<file path="src/rtl/shift_pkg.sv">
// Shared encodings for the multi-cycle shifter: shift ops, per-bit cell select codes
// and the sequencer state.
package shift_pkg;

    typedef enum logic [1:0] {
        OP_SLL = 2'b00,
        OP_SRL = 2'b01,
        OP_SRA = 2'b10,
        OP_ROR = 2'b11
    } op_e;

    typedef enum logic [1:0] {
        SEL_HOLD      = 2'b00,
        SEL_FROM_LOW  = 2'b01,
        SEL_FROM_HIGH = 2'b10,
        SEL_LOAD      = 2'b11
    } sel_e;

    typedef enum logic [1:0] {
        IDLE  = 2'b00,
        SHIFT = 2'b01,
        DONE  = 2'b10
    } state_e;

endpackage

</file>
<file path="src/rtl/shift_cell.sv">
// One bit of the shift register: a flip-flop fed by a 4:1 mux choosing hold,
// the lower neighbour, the upper neighbour or the load bit.
module shift_cell
    import shift_pkg::*;
(
    input  logic clk,
    input  logic rst_n,
    input  sel_e sel,
    input  logic from_low,
    input  logic from_high,
    input  logic load_bit,
    output logic q
);

    // NOTE: sequential state uses non-blocking assignments so every cell samples
    // its neighbours' pre-edge values; blocking here would ripple one shift across the row.
    always_ff @(posedge clk or negedge rst_n) begin
        if (!rst_n) begin
            q <= 1'b0;
        end else begin
            unique case (sel)
                SEL_HOLD:      q <= q;
                SEL_FROM_LOW:  q <= from_low;
                SEL_FROM_HIGH: q <= from_high;
                SEL_LOAD:      q <= load_bit;
                default:       q <= q;
            endcase
        end
    end

endmodule

</file>
<file path="src/rtl/shift_sequencer.sv">
// Multi-cycle shifter: latches a shift command on start, then steps a row of
// shift_cell bits one position per clock and pulses done when finished.
module shift_sequencer
    import shift_pkg::*;
#(
    parameter int WIDTH = 16,
    parameter int CNT_W = 4
) (
    input  logic             clk,
    input  logic             rst_n,
    input  logic             start,
    input  logic [1:0]       op,
    input  logic [CNT_W-1:0] amount,
    input  logic [WIDTH-1:0] data_in,
    output logic [WIDTH-1:0] data_out,
    output logic             carry_out,
    output logic             busy,
    output logic             done
);

    state_e           state, state_nxt;
    sel_e             sel;
    logic             fill;
    op_e              op_q;
    logic [CNT_W-1:0] cnt;
    logic [WIDTH-1:0] q;

    always_ff @(posedge clk or negedge rst_n) begin
        if (!rst_n) state <= IDLE;
        else        state <= state_nxt;
    end

    // NOTE: every output of this block is given a default first so no path
    // through the case leaves a signal unassigned and infers a latch.
    always_comb begin
        state_nxt = state;
        sel       = SEL_HOLD;
        fill      = 1'b0;
        unique case (state)
            IDLE: begin
                if (start) begin
                    sel       = SEL_LOAD;
                    state_nxt = (amount != '0) ? SHIFT : DONE;
                end
            end
            SHIFT: begin
                unique case (op_q)
                    OP_SLL: begin sel = SEL_FROM_LOW;  fill = 1'b0;       end
                    OP_SRL: begin sel = SEL_FROM_HIGH; fill = 1'b0;       end
                    OP_SRA: begin sel = SEL_FROM_HIGH; fill = q[WIDTH-1]; end
                    OP_ROR: begin sel = SEL_FROM_HIGH; fill = q[0];       end
                    default: sel = SEL_HOLD;
                endcase
                if (cnt == CNT_W'(1)) state_nxt = DONE;
            end
            DONE:    state_nxt = IDLE;
            default: state_nxt = IDLE;
        endcase
    end

    // NOTE: the latched command registers are reset along with the control state
    // so no X can leak into the select or fill logic before the first start.
    always_ff @(posedge clk or negedge rst_n) begin
        if (!rst_n) begin
            op_q      <= OP_SLL;
            cnt       <= '0;
            carry_out <= 1'b0;
        end else if (state == IDLE && start) begin
            op_q      <= op_e'(op);
            cnt       <= amount;
            carry_out <= 1'b0;
        end else if (state == SHIFT) begin
            cnt       <= cnt - CNT_W'(1);
            carry_out <= (op_q == OP_SLL) ? q[WIDTH-1] : q[0];
        end
    end

    // The end cells take the fill bit in place of the missing neighbour.
    for (genvar i = 0; i < WIDTH; i++) begin : g_cell
        logic from_low, from_high;
        if (i == 0) begin : g_lsb
            assign from_low = fill;
        end else begin : g_low
            assign from_low = q[i-1];
        end
        if (i == WIDTH - 1) begin : g_msb
            assign from_high = fill;
        end else begin : g_high
            assign from_high = q[i+1];
        end

        shift_cell u_cell (
            .clk       (clk),
            .rst_n     (rst_n),
            .sel       (sel),
            .from_low  (from_low),
            .from_high (from_high),
            .load_bit  (data_in[i]),
            .q         (q[i])
        );
    end

    assign data_out = q;
    assign busy     = (state != IDLE);
    assign done     = (state == DONE);

endmodule

</file>
<file path="config.mk">
export PLATFORM = asap7
export DESIGN_NAME = shift_sequencer
export DESIGN_NICKNAME = d
export VERILOG_FILES = /design/src/rtl/shift_pkg.sv /design/src/rtl/shift_cell.sv /design/src/rtl/shift_sequencer.sv
export SDC_FILE = /design/constraint.sdc
export NUM_CORES = 1
export LEC_CHECK = 0
export CORE_ASPECT_RATIO = 1.25
export CORE_MARGIN = 1
export CORE_UTILIZATION = 54
export CORNER = TC
export CTS_CLUSTER_DIAMETER = 40
export DETAILED_ROUTE_END_ITERATION = 8
export DONT_BUFFER_PORTS = 1
export PLACE_DENSITY = 0.72
export SLEW_MARGIN = 10
export SYNTH_ARGS = -nofsm -noshare
export SYNTH_HDL_FRONTEND = slang
export SYNTH_SLANG_ARGS = --single-unit
</file>
<file path="constraint.sdc">
# times in ps, capacitances in fF
create_clock -name clk -period 620 [get_ports clk]
set_input_delay 0 -clock clk [delete_from_list [all_inputs] [get_ports clk]]
set_output_delay 0 -clock clk [all_outputs]
set_load 0.5 [all_outputs]
</file>
# Yosys cells after proc, flatten, opt, wreduce, memory -nomap -nowiden
# Index checks and enable logic that the tools add are counted.
[totals] register_bits=25 input_bits=25 output_inout_bits=19 elab_cells=72
[classes] addsub=1 eq_ne=11 n_mux=30 reduce_logical=10
[op_table] op="$pmux W1 S3" count=17
[op_table] op="$pmux W2 S2" count=3
[op_table] op="$eq A2 B2 Y1 const B" count=5
[op_table] op="$mux W2" count=4
[op_table] op="$mux W4" count=2
[op_table] op="$eq A2 B1 Y1 const B" count=3
[op_table] op="$logic_not A2 Y1" count=3
[op_table] op="$eq A4 B1 Y1 const B" count=1
[op_table] op="$mux W1" count=4
[op_table] op="$ne A2 B2 Y1 const B" count=2
[op_table] op="$reduce_bool A2 Y1" count=2
[op_table] op="$reduce_bool A4 Y1" count=1
[op_table] op="$sub A4 B1 Y4 const B" count=1
[op_table] op="$reduce_or A3 Y1" count=1
[op_table] op="$reduce_and A2 Y1" count=1
[op_table] op="$reduce_or A2 Y1" count=1
[op_table] op="$logic_and A1 B1 Y1" count=1

# Depth between registers and ports, before layout
# Gate-level depths: netlist (run 1).
[logic_depth] ltp_word=6 mapped_depth=6 depth_no_buf=4

# Hierarchy
# A second synthesis (run 1) with hierarchy kept.
[unflattened] cells_unflattened=235 hier_area_um2=26.958
[modules_own_cells] module="shift_cell" instances=16 cells_each=10 area_per_inst_um2=1.108 seq_area_each_um2=0.379
[modules_own_cells] module="shift_sequencer" instances=1 cells_each=75 area_per_inst_um2=9.229 seq_area_each_um2=3.412

# Worst setup path after synthesis (run 1)
# OpenSTA, ideal clock, no wires.
[synth_timing] kind="register -> register" from="register state[0]" to="register g_cell[12].u_cell.q" setup_time_ps=18.8 arrival_time_ps=217.4 required_time_ps=601.2 slack_ps=383.8 stages_incl_launch_ff=6 path_buffers=1 period_less_slack_ps=236.2 cell_sequence="DFFASRHQNx1 > INVx5 > AND4x2 > BUFx6f > AO21x1 > OA22x2"
[synth_via] elab_chain_len=4 word_cells_on_any_way=8 cone_classes="eq/ne (4); mux (2); reduce/logical (2)"
[synth_lines] item="from (decl)" line="shift_sequencer.sv:21" text="state_e state, state_nxt;"
[synth_lines] item="from (signal assigned)" line="shift_sequencer.sv:30" text="else state <= state_nxt;"
[synth_lines] item="$eq A2 B1 Y1 or $logic_not A2 Y1 (tied branches)" line="shift_sequencer.sv:39" text="unique case (state)"
[synth_lines] item="$pmux W2 S2 *" line="shift_sequencer.sv:39"
[synth_lines] item="$eq A2 B1 Y1 or $eq A2 B2 Y1 (tied branches)" line="shift_cell.sv:21" text="unique case (sel)"
[synth_lines] item="$pmux W1 S3" line="shift_cell.sv:21"
[synth_lines] item="to (signal assigned)" line="shift_cell.sv:22" text="SEL_HOLD: q <= q;"
[synth_lines] item="to (signal assigned)" line="shift_cell.sv:23" text="SEL_FROM_LOW: q <= from_low;"
[synth_lines] item="to (signal assigned)" line="shift_cell.sv:24" text="SEL_FROM_HIGH: q <= from_high;"
[synth_lines] item="to (decl)" line="shift_cell.sv:12" text="output logic q"
# Every way passes the cells marked *; elsewhere a longest branch is shown, timed or not.
# A chain may end at the register's enable or synchronous reset.

# Worst setup path after layout (run 1)
[layout_timing] from="register state[1]" to="register g_cell[15].u_cell.q"
[layout_via] elab_chain_len=4 word_cells_on_any_way=9 cone_classes="eq/ne (4); mux (3); reduce/logical (2)"
[layout_lines] item="$eq A2 B1 Y1 or $logic_not A2 Y1 (tied branches)" line="shift_sequencer.sv:39"
[layout_lines] item="$pmux W2 S2" line="shift_sequencer.sv:39"
[layout_lines] item="$eq A2 B1 Y1 or $eq A2 B2 Y1 (tied branches)" line="shift_cell.sv:21"
[layout_lines] item="$pmux W1 S3" line="shift_cell.sv:21"
[layout_lines] item="to (signal assigned)" line="shift_cell.sv:22"
[layout_lines] item="to (signal assigned)" line="shift_cell.sv:23"
[layout_lines] item="to (signal assigned)" line="shift_cell.sv:24"
[layout_lines] item="to (decl)" line="shift_cell.sv:12"
# Parallel ways exist; a longest one is shown, timed or not.

==> results of run 1 <==
-- state kept, by name, summed over array words and instances (netlist names) --
signal           count
cnt                  4
g_cell.u_cell.q     16
carry_out            1
op_q                 2
state                2
-- synthesized netlist by cell type --
cell | number | share of area
OA21x2 | 6 | 0.026
AND4x2 | 1 | 0.0050
OA22x2 | 10 | 0.063
OR2x2 | 1 | 0.0038
XNOR2x2 | 4 | 0.028
INVx1 | 22 | 0.042
NAND3x1 | 1 | 0.0069
BUFx3 | 3 | 0.011
AND4x1 | 12 | 0.053
AND3x1 | 2 | 0.0076
INVx5 | 1 | 0.0044
AO22x1 | 1 | 0.0057
OR3x1 | 1 | 0.0038
AOI22x1 | 8 | 0.050
AND2x2 | 7 | 0.026
AO21x1 | 31 | 0.12
DFFASRHQNx1 | 25 | 0.41
NAND2x1 | 4 | 0.015
OR4x1 | 2 | 0.0088
NOR2x1 | 2 | 0.0076
NAND2x2 | 1 | 0.0063
OAI22x1 | 1 | 0.0063
TIEHIx1 | 1 | 0.0019
AO32x1 | 3 | 0.015
BUFx2 | 20 | 0.063
BUFx6f | 2 | 0.013
-- logic make-up after synthesis --
family / Yosys count
compound gates: 60
xor+xnor: 4
buf+inv: 48
flops: 25
other cells: 1
simple gates: 34
-- per-stage QoR --
step	util	area, um^2	setup WS [ps]	instances	hold slack [ps]
2_1_floorplan	-	24.20	383.8	196	-21.16
3_3_place_gp	0.5845	23.71	295.5	223	-20.58
3_5_place_dp	0.5845	23.71	289.6	223	-20.66
4_1_cts	0.7372	29.90	267.0	308	0.4840
5_1_grt	0.7372	29.90	252.4	308	3.026
6_report	0.7372	29.90	262.3	308	4.896
-- path summary, 6_finish.rpt --
kind,from,endpoint,slack (ps),cells after the start
max,state[1],g_cell[15].u_cell.q,262,5
min,amount[1],state[1],5,5
max reg2reg,state[1],g_cell[15].u_cell.q,262,5
min reg2reg,g_cell[13].u_cell.q,g_cell[13].u_cell.q,72,2
max in group asynchronous,rst_n,state[1],583,4
min in group asynchronous,rst_n,g_cell[15].u_cell.q,8,4
-- cell type report --
| cell class | count | share of cell area |
|---|---|---|
| clock buffer | 4 | 0.009751 |
| timing repair buffer | 81 | 0.1975 |
| inverter | 23 | 0.03559 |
| sequential | 25 | 0.3169 |
| tie | 25 | 0.03657 |
| multi-input combinational | 98 | 0.3530 |
| tap | 52 | 0.05071 |
-- critical path, cell delays in order, from the launching register on --
cell and delay (ps):
DFFASRHQNx1 134, INVx1 40, AO21x1 83, AO32x1 50
AO21x1 17, BUFx2 17
-- power breakdown --
part	internal, mW	switching, mW
Clock	0.00661	0.0140
Sequential	0.0859	0.0213
Combinational	0.150	0.115
Total	0.242	0.151
-- layer usage --
layer | share of wire | routed length [um]
M2 | 0.30 | 158
M3 | 0.49 | 257
M4 | 0.15 | 81
M5 | 0.053 | 28
M6 | 0 | 0
M7 | 0 | 0
==> flow_metrics.tcl, run 1 <==
set metrics [dict create \
    worst-endpoint-arrival_ps 394 \
    fin_crit_sh 0.5770 \
    clock.fmax_mhz 2795 \
    antennaDiodeCount 0 \
    start_util 0.5708 \
    io_pins 44 \
    mostFrequentLayoutCells "BUFx2 (85), AO21x1 (31), DFFASRHQNx1 (25), TIEHIx1 (25), INVx1 (22)" \
    status "finished, final reports clean" \
    worst-path-max-fanout 22 \
    multi_input_area_um2 10.56 \
    drv_slew 0 \
    hpwl_um 327 \
    die_h_um 9.320 \
    insertion_delay_ps 50 \
    final_common_cell "BUFx2" \
    layout-drive-gt1-share 0.4531 \
    overflow 0 \
    synthSimpleGateAreaFrac 0.1442 \
    synth-seq-cells 25 \
    coreArea_um2 40.56 \
    synth_xor_area_frac 0.02771 \
    h-tree-depth 1 \
    start_kind "flip-flop" \
    synth_cell_types 26 \
    fin_tns_setup_ps 0 \
    drt_wl_total_um 526 \
    rows 26 \
    yosysSeqAreaShare 0.4093 \
    tightest_slew_ps 176.2 \
    synthToLayoutAreaGrowth_pct 29.16 \
    post_cts_resized 0 \
    synth_warnings 1 \
    numCtsBuffers 3 \
    p_total_uw 392.9 \
    period_needed_ps 357.7 \
    synth_area_per_cell_um2 0.1346 \
    ctsHoldBuffers 81 \
    grt_use_m3 0.1933 \
    peakVddDrop_mv 5.767 \
    finalSetupViolations 0 \
    mappedNetlistArea_um2 23.15 \
    gp_congestion 0.5214 \
    worstPathRequired_ps 656 \
    fill_cells 225 \
    hp-class "input port to flip-flop" \
    synth_comb_area_leader "compound AO/OA/AOI/OAI gates" \
    cts_setup_buffers 0 \
    path_clk_slew_ps 40 \
    clockBufferDepth 2 \
    cap_violations 0 \
    rsz0062_at_grt "no" \
    regArea_um2 9.477 \
    wire_per_inst_um 1.708 \
    drc 0 \
    hold_viol 0 \
    die-area_um2 73.22 \
    drtIter0Drc 36 \
    ant_nets 0 \
    grt_pass1_wl_um 870 \
    netlist_instances 172 \
    p_per_area_mw_per_mm2 13140 \
    track_usage 0.09250 \
    synth_compound_area_frac 0.2840 \
    max-slew-margin-rel 0.4493 \
    busiest_layer "M3" \
    p_leak_nw 19.67 \
    nets 282 \
    cts_sinks 25 \
    io_buffers 0 \
    vias 1949 \
    cts_tree "done" \
    fin_worst_skew_ps 5.023 \
    critical_path.endpoint_type "flip-flop" \
    m2_usage 0.1878 \
    vias_per_cell 6.328 \
    grt_max_degree 26 \
    fp.dieW_um 7.856 \
    critPathKind "flip-flop to flip-flop" \
    first_pass_iters 4 \
    use_m4 0.03567 \
    cts_root_buffer "BUFx2" \
    synth_adder_area_share 0 \
    grt_pass1_vias 1950 \
]
(Power assumes the default switching activity.)
==> run 2, diff against run 1 <==
- ABC_AREA: unset -> 1
- PLACE_DENSITY: 0.72 -> 0.74
- clock period: 620 -> 300 ps (I/O delays scaled with it)
==> run 2 against run 1 <==
Flip-flop and latch count is the same. Clock power grew 130%. Non-clock buffer count rose by 18. Clock skew is 0.82 ps higher. Critical endpoint is now g_cell[14].u_cell.q.
==> flow_metrics.tcl, run 2 <==
set metrics [dict create \
    fin_worst_skew_ps 5.840 \
    rsz0062_at_grt "no" \
    wire_per_inst_um 1.445 \
    cell_internal_pwr_uw 462.9 \
    cts_root_buffer "BUFx2" \
    coreArea_um2 47.36 \
    h-tree-depth 1 \
    fin_area_um2 34.61 \
    p_leak_nw 24.73 \
    max-slew-margin-rel 0.6564 \
    fp.dieW_um 8.295 \
    worstPathBufferInverterCount 3 \
    cp_top_family "simple AND/OR/NAND/NOR gates" \
    top_register "g_cell.u_cell.q" \
    comb_power_share 0.691 \
    whs_ps 3.126 \
    antennaDiodeCount 0 \
    clock.fmax_mhz 3483 \
    synthTopCellsByArea "DFFASRHQNx1 (35%), AOI21x1 (19%), AND2x2 (10%), NAND2x1 (5.9%), BUFx2 (4.4%)" \
    setup_ws_ps 12.90 \
    clockBufferDepth 2 \
    grt_max_degree 34 \
    mappedNetlistArea_um2 26.75 \
    numCtsBuffers 3 \
    rows 28 \
    layout_top_registers "g_cell.u_cell.q (16), cnt (4)" \
    critical_path.endpoint_type "flip-flop" \
    nets 332 \
    io_buffers 0 \
    post_cts_resized 0 \
    synth_area_per_cell_um2 0.1318 \
    drv_slew 0 \
    power.switching_uw 383.2 \
    track_usage 0.08225 \
    fin_tns_setup_ps 0 \
    vias 2019 \
    synth_top_area_cell "DFFASRHQNx1" \
    synth_commonest_cells "AOI21x1 (44), AND2x2 (31), DFFASRHQNx1 (25)" \
    placed_area_um2 27.28 \
    path_cells "INVx4 -> NAND2x2 -> NOR2x2 -> AOI21x1 -> BUFx2 -> AOI21x1 -> BUFx2" \
    finalSetupViolations 0 \
    largest_register_ff_count 16 \
    mostFrequentLayoutCells "BUFx2 (99), AOI21x1 (44), AND2x2 (31), DFFASRHQNx1 (25), TIEHIx1 (25)" \
    grt_pass1_vias 1997 \
    seq_power_share 0.254 \
    hp-class "input port to flip-flop" \
    synth-async-reset-ratio 1.000 \
    hpwl_um 345.7 \
    cap_violations 0 \
    status "finished, final reports clean" \
    overflow 0 \
    layout-drive-gt1-share 0.4837 \
    hold_viol 0 \
    synth_cell_types 28 \
    final_common_cell "BUFx2" \
    yosysMostFrequentCell "AOI21x1" \
    die-area_um2 81.86 \
    io_pins 44 \
    worst-path-max-fanout 22 \
    clock_power_share 0.055 \
    grt_use_m3 0.1843 \
    slowest_delay_ps 81 \
    synthToLayoutAreaGrowth_pct 29.37 \
    cts_sinks 25 \
    worst-endpoint-arrival_ps 326 \
    period_needed_ps 287.1 \
    start_util 0.5650 \
    dp_cells 262 \
    fin_util 0.7309 \
    m2_usage 0.1592 \
    gp_congestion 0.5166 \
    ant_nets 0 \
    ys.flop_type "DFFASRHQNx1" \
    first_pass_iters 3 \
    drc 0 \
    switching_share 0.4529 \
    die_h_um 9.869 \
    fin_cells 362 \
    drt_wl_total_um 523 \
    p_total_uw 846.2 \
    busiest_layer "M3" \
    synth_top_area_frac 0.3542 \
    fin_crit_sh 0.9570 \
    path_clk_slew_ps 47 \
    cts_tree "done" \
    grt_pass1_wl_um 865 \
    synth-seq-cells 25 \
    netlist_instances 203 \
    critical_path.slowest_cell "DFFASRHQNx1" \
    synth_warnings 1 \
    p_per_area_mw_per_mm2 24450 \
    vias_per_cell 5.577 \
    yosysSeqAreaShare 0.3542 \
    use_m4 0.02044 \
    worstPathRequired_ps 339 \
    peakVddDrop_mv 6.536 \
    tightest_slew_ps 110.0 \
    critPathKind "flip-flop to flip-flop" \
    insertion_delay_ps 53 \
    drtIter0Drc 18 \
    dp_worst_setup_slack_ps 42.42 \
    start_kind "flip-flop" \
]
## run 2: changes by cell type after synthesis, moves of 10 or more
cell and delta:
NAND2x1 +14, AND2x2 +24, AND4x1 -11, OA22x2 -10
AO21x1 -29, AOI21x1 +44
## run 2: kinds of logic (layout without fill, tap and decap cells)
family	after synthesis	count (layout)	synth area share
other	1	25	0.001635
DFF	25	25	0.3542
AOI/OAI and AO/OA	57	57	0.2480
and+or+nand+nor	68	68	0.2523
buffers and inverters	52	131	0.1439
## run 2: layer usage
| metal | routed length, um | up-vias |
|---|---|---|
| M7 | 0 | - |
| M6 | 0 | 0 |
| M5 | 28 | 0 |
| M4 | 43 | 28 |
| M3 | 279 | 96 |
| M2 | 172 | 1093 |
| M1 | - | 802 |
## run 2: final timing paths
path | slack (ps) | start | cells after the start | end
max | 13 | state[0] | 7 | g_cell[14].u_cell.q
min | 3 | amount[3] | 6 | state[1]
max reg2reg | 13 | state[0] | 7 | g_cell[14].u_cell.q
min reg2reg | 78 | carry_out | 3 | carry_out
max in group asynchronous | 266 | rst_n | 4 | state[1]
min in group asynchronous | 4 | rst_n | 4 | g_cell[4].u_cell.q
## run 2: cell type report
class                      count  area (um^2)
sequential                    25        9.477
timing repair buffer          99        7.319
tie                           25        1.094
tap                           56        1.633
multi-input combinational    125        13.38
clock buffer                   3       0.2187
inverter                      28        1.371
fill                         240        12.74
clock inverter                 1       0.1166
## run 2: worst register-to-register path, stage delays in order (launching register included)
cell and delay (ps):
DFFASRHQNx1 81, INVx4 18, NAND2x2 37, NOR2x2 64, AOI21x1 21, BUFx2 24, AOI21x1 11, BUFx2 19
## run 2: power by group through the flow
stage / clock network, mW / logic [mW] / registers (mW)
finish: 0.0466 / 0.585 / 0.215
detailed placement: 0 / 0.421 / 0.218
CTS: 0.0470 / 0.580 / 0.214
global route: 0.0497 / 0.614 / 0.218
floorplan: 0 / 0.453 / 0.217
global placement: 0 / 0.414 / 0.217
## run 2: repair_timing
action / 4_1_cts / 5_1_grt
hold buffers: 96 / 0
setup buffers: 0 / 0
hold endpoints to repair: 50 / 0
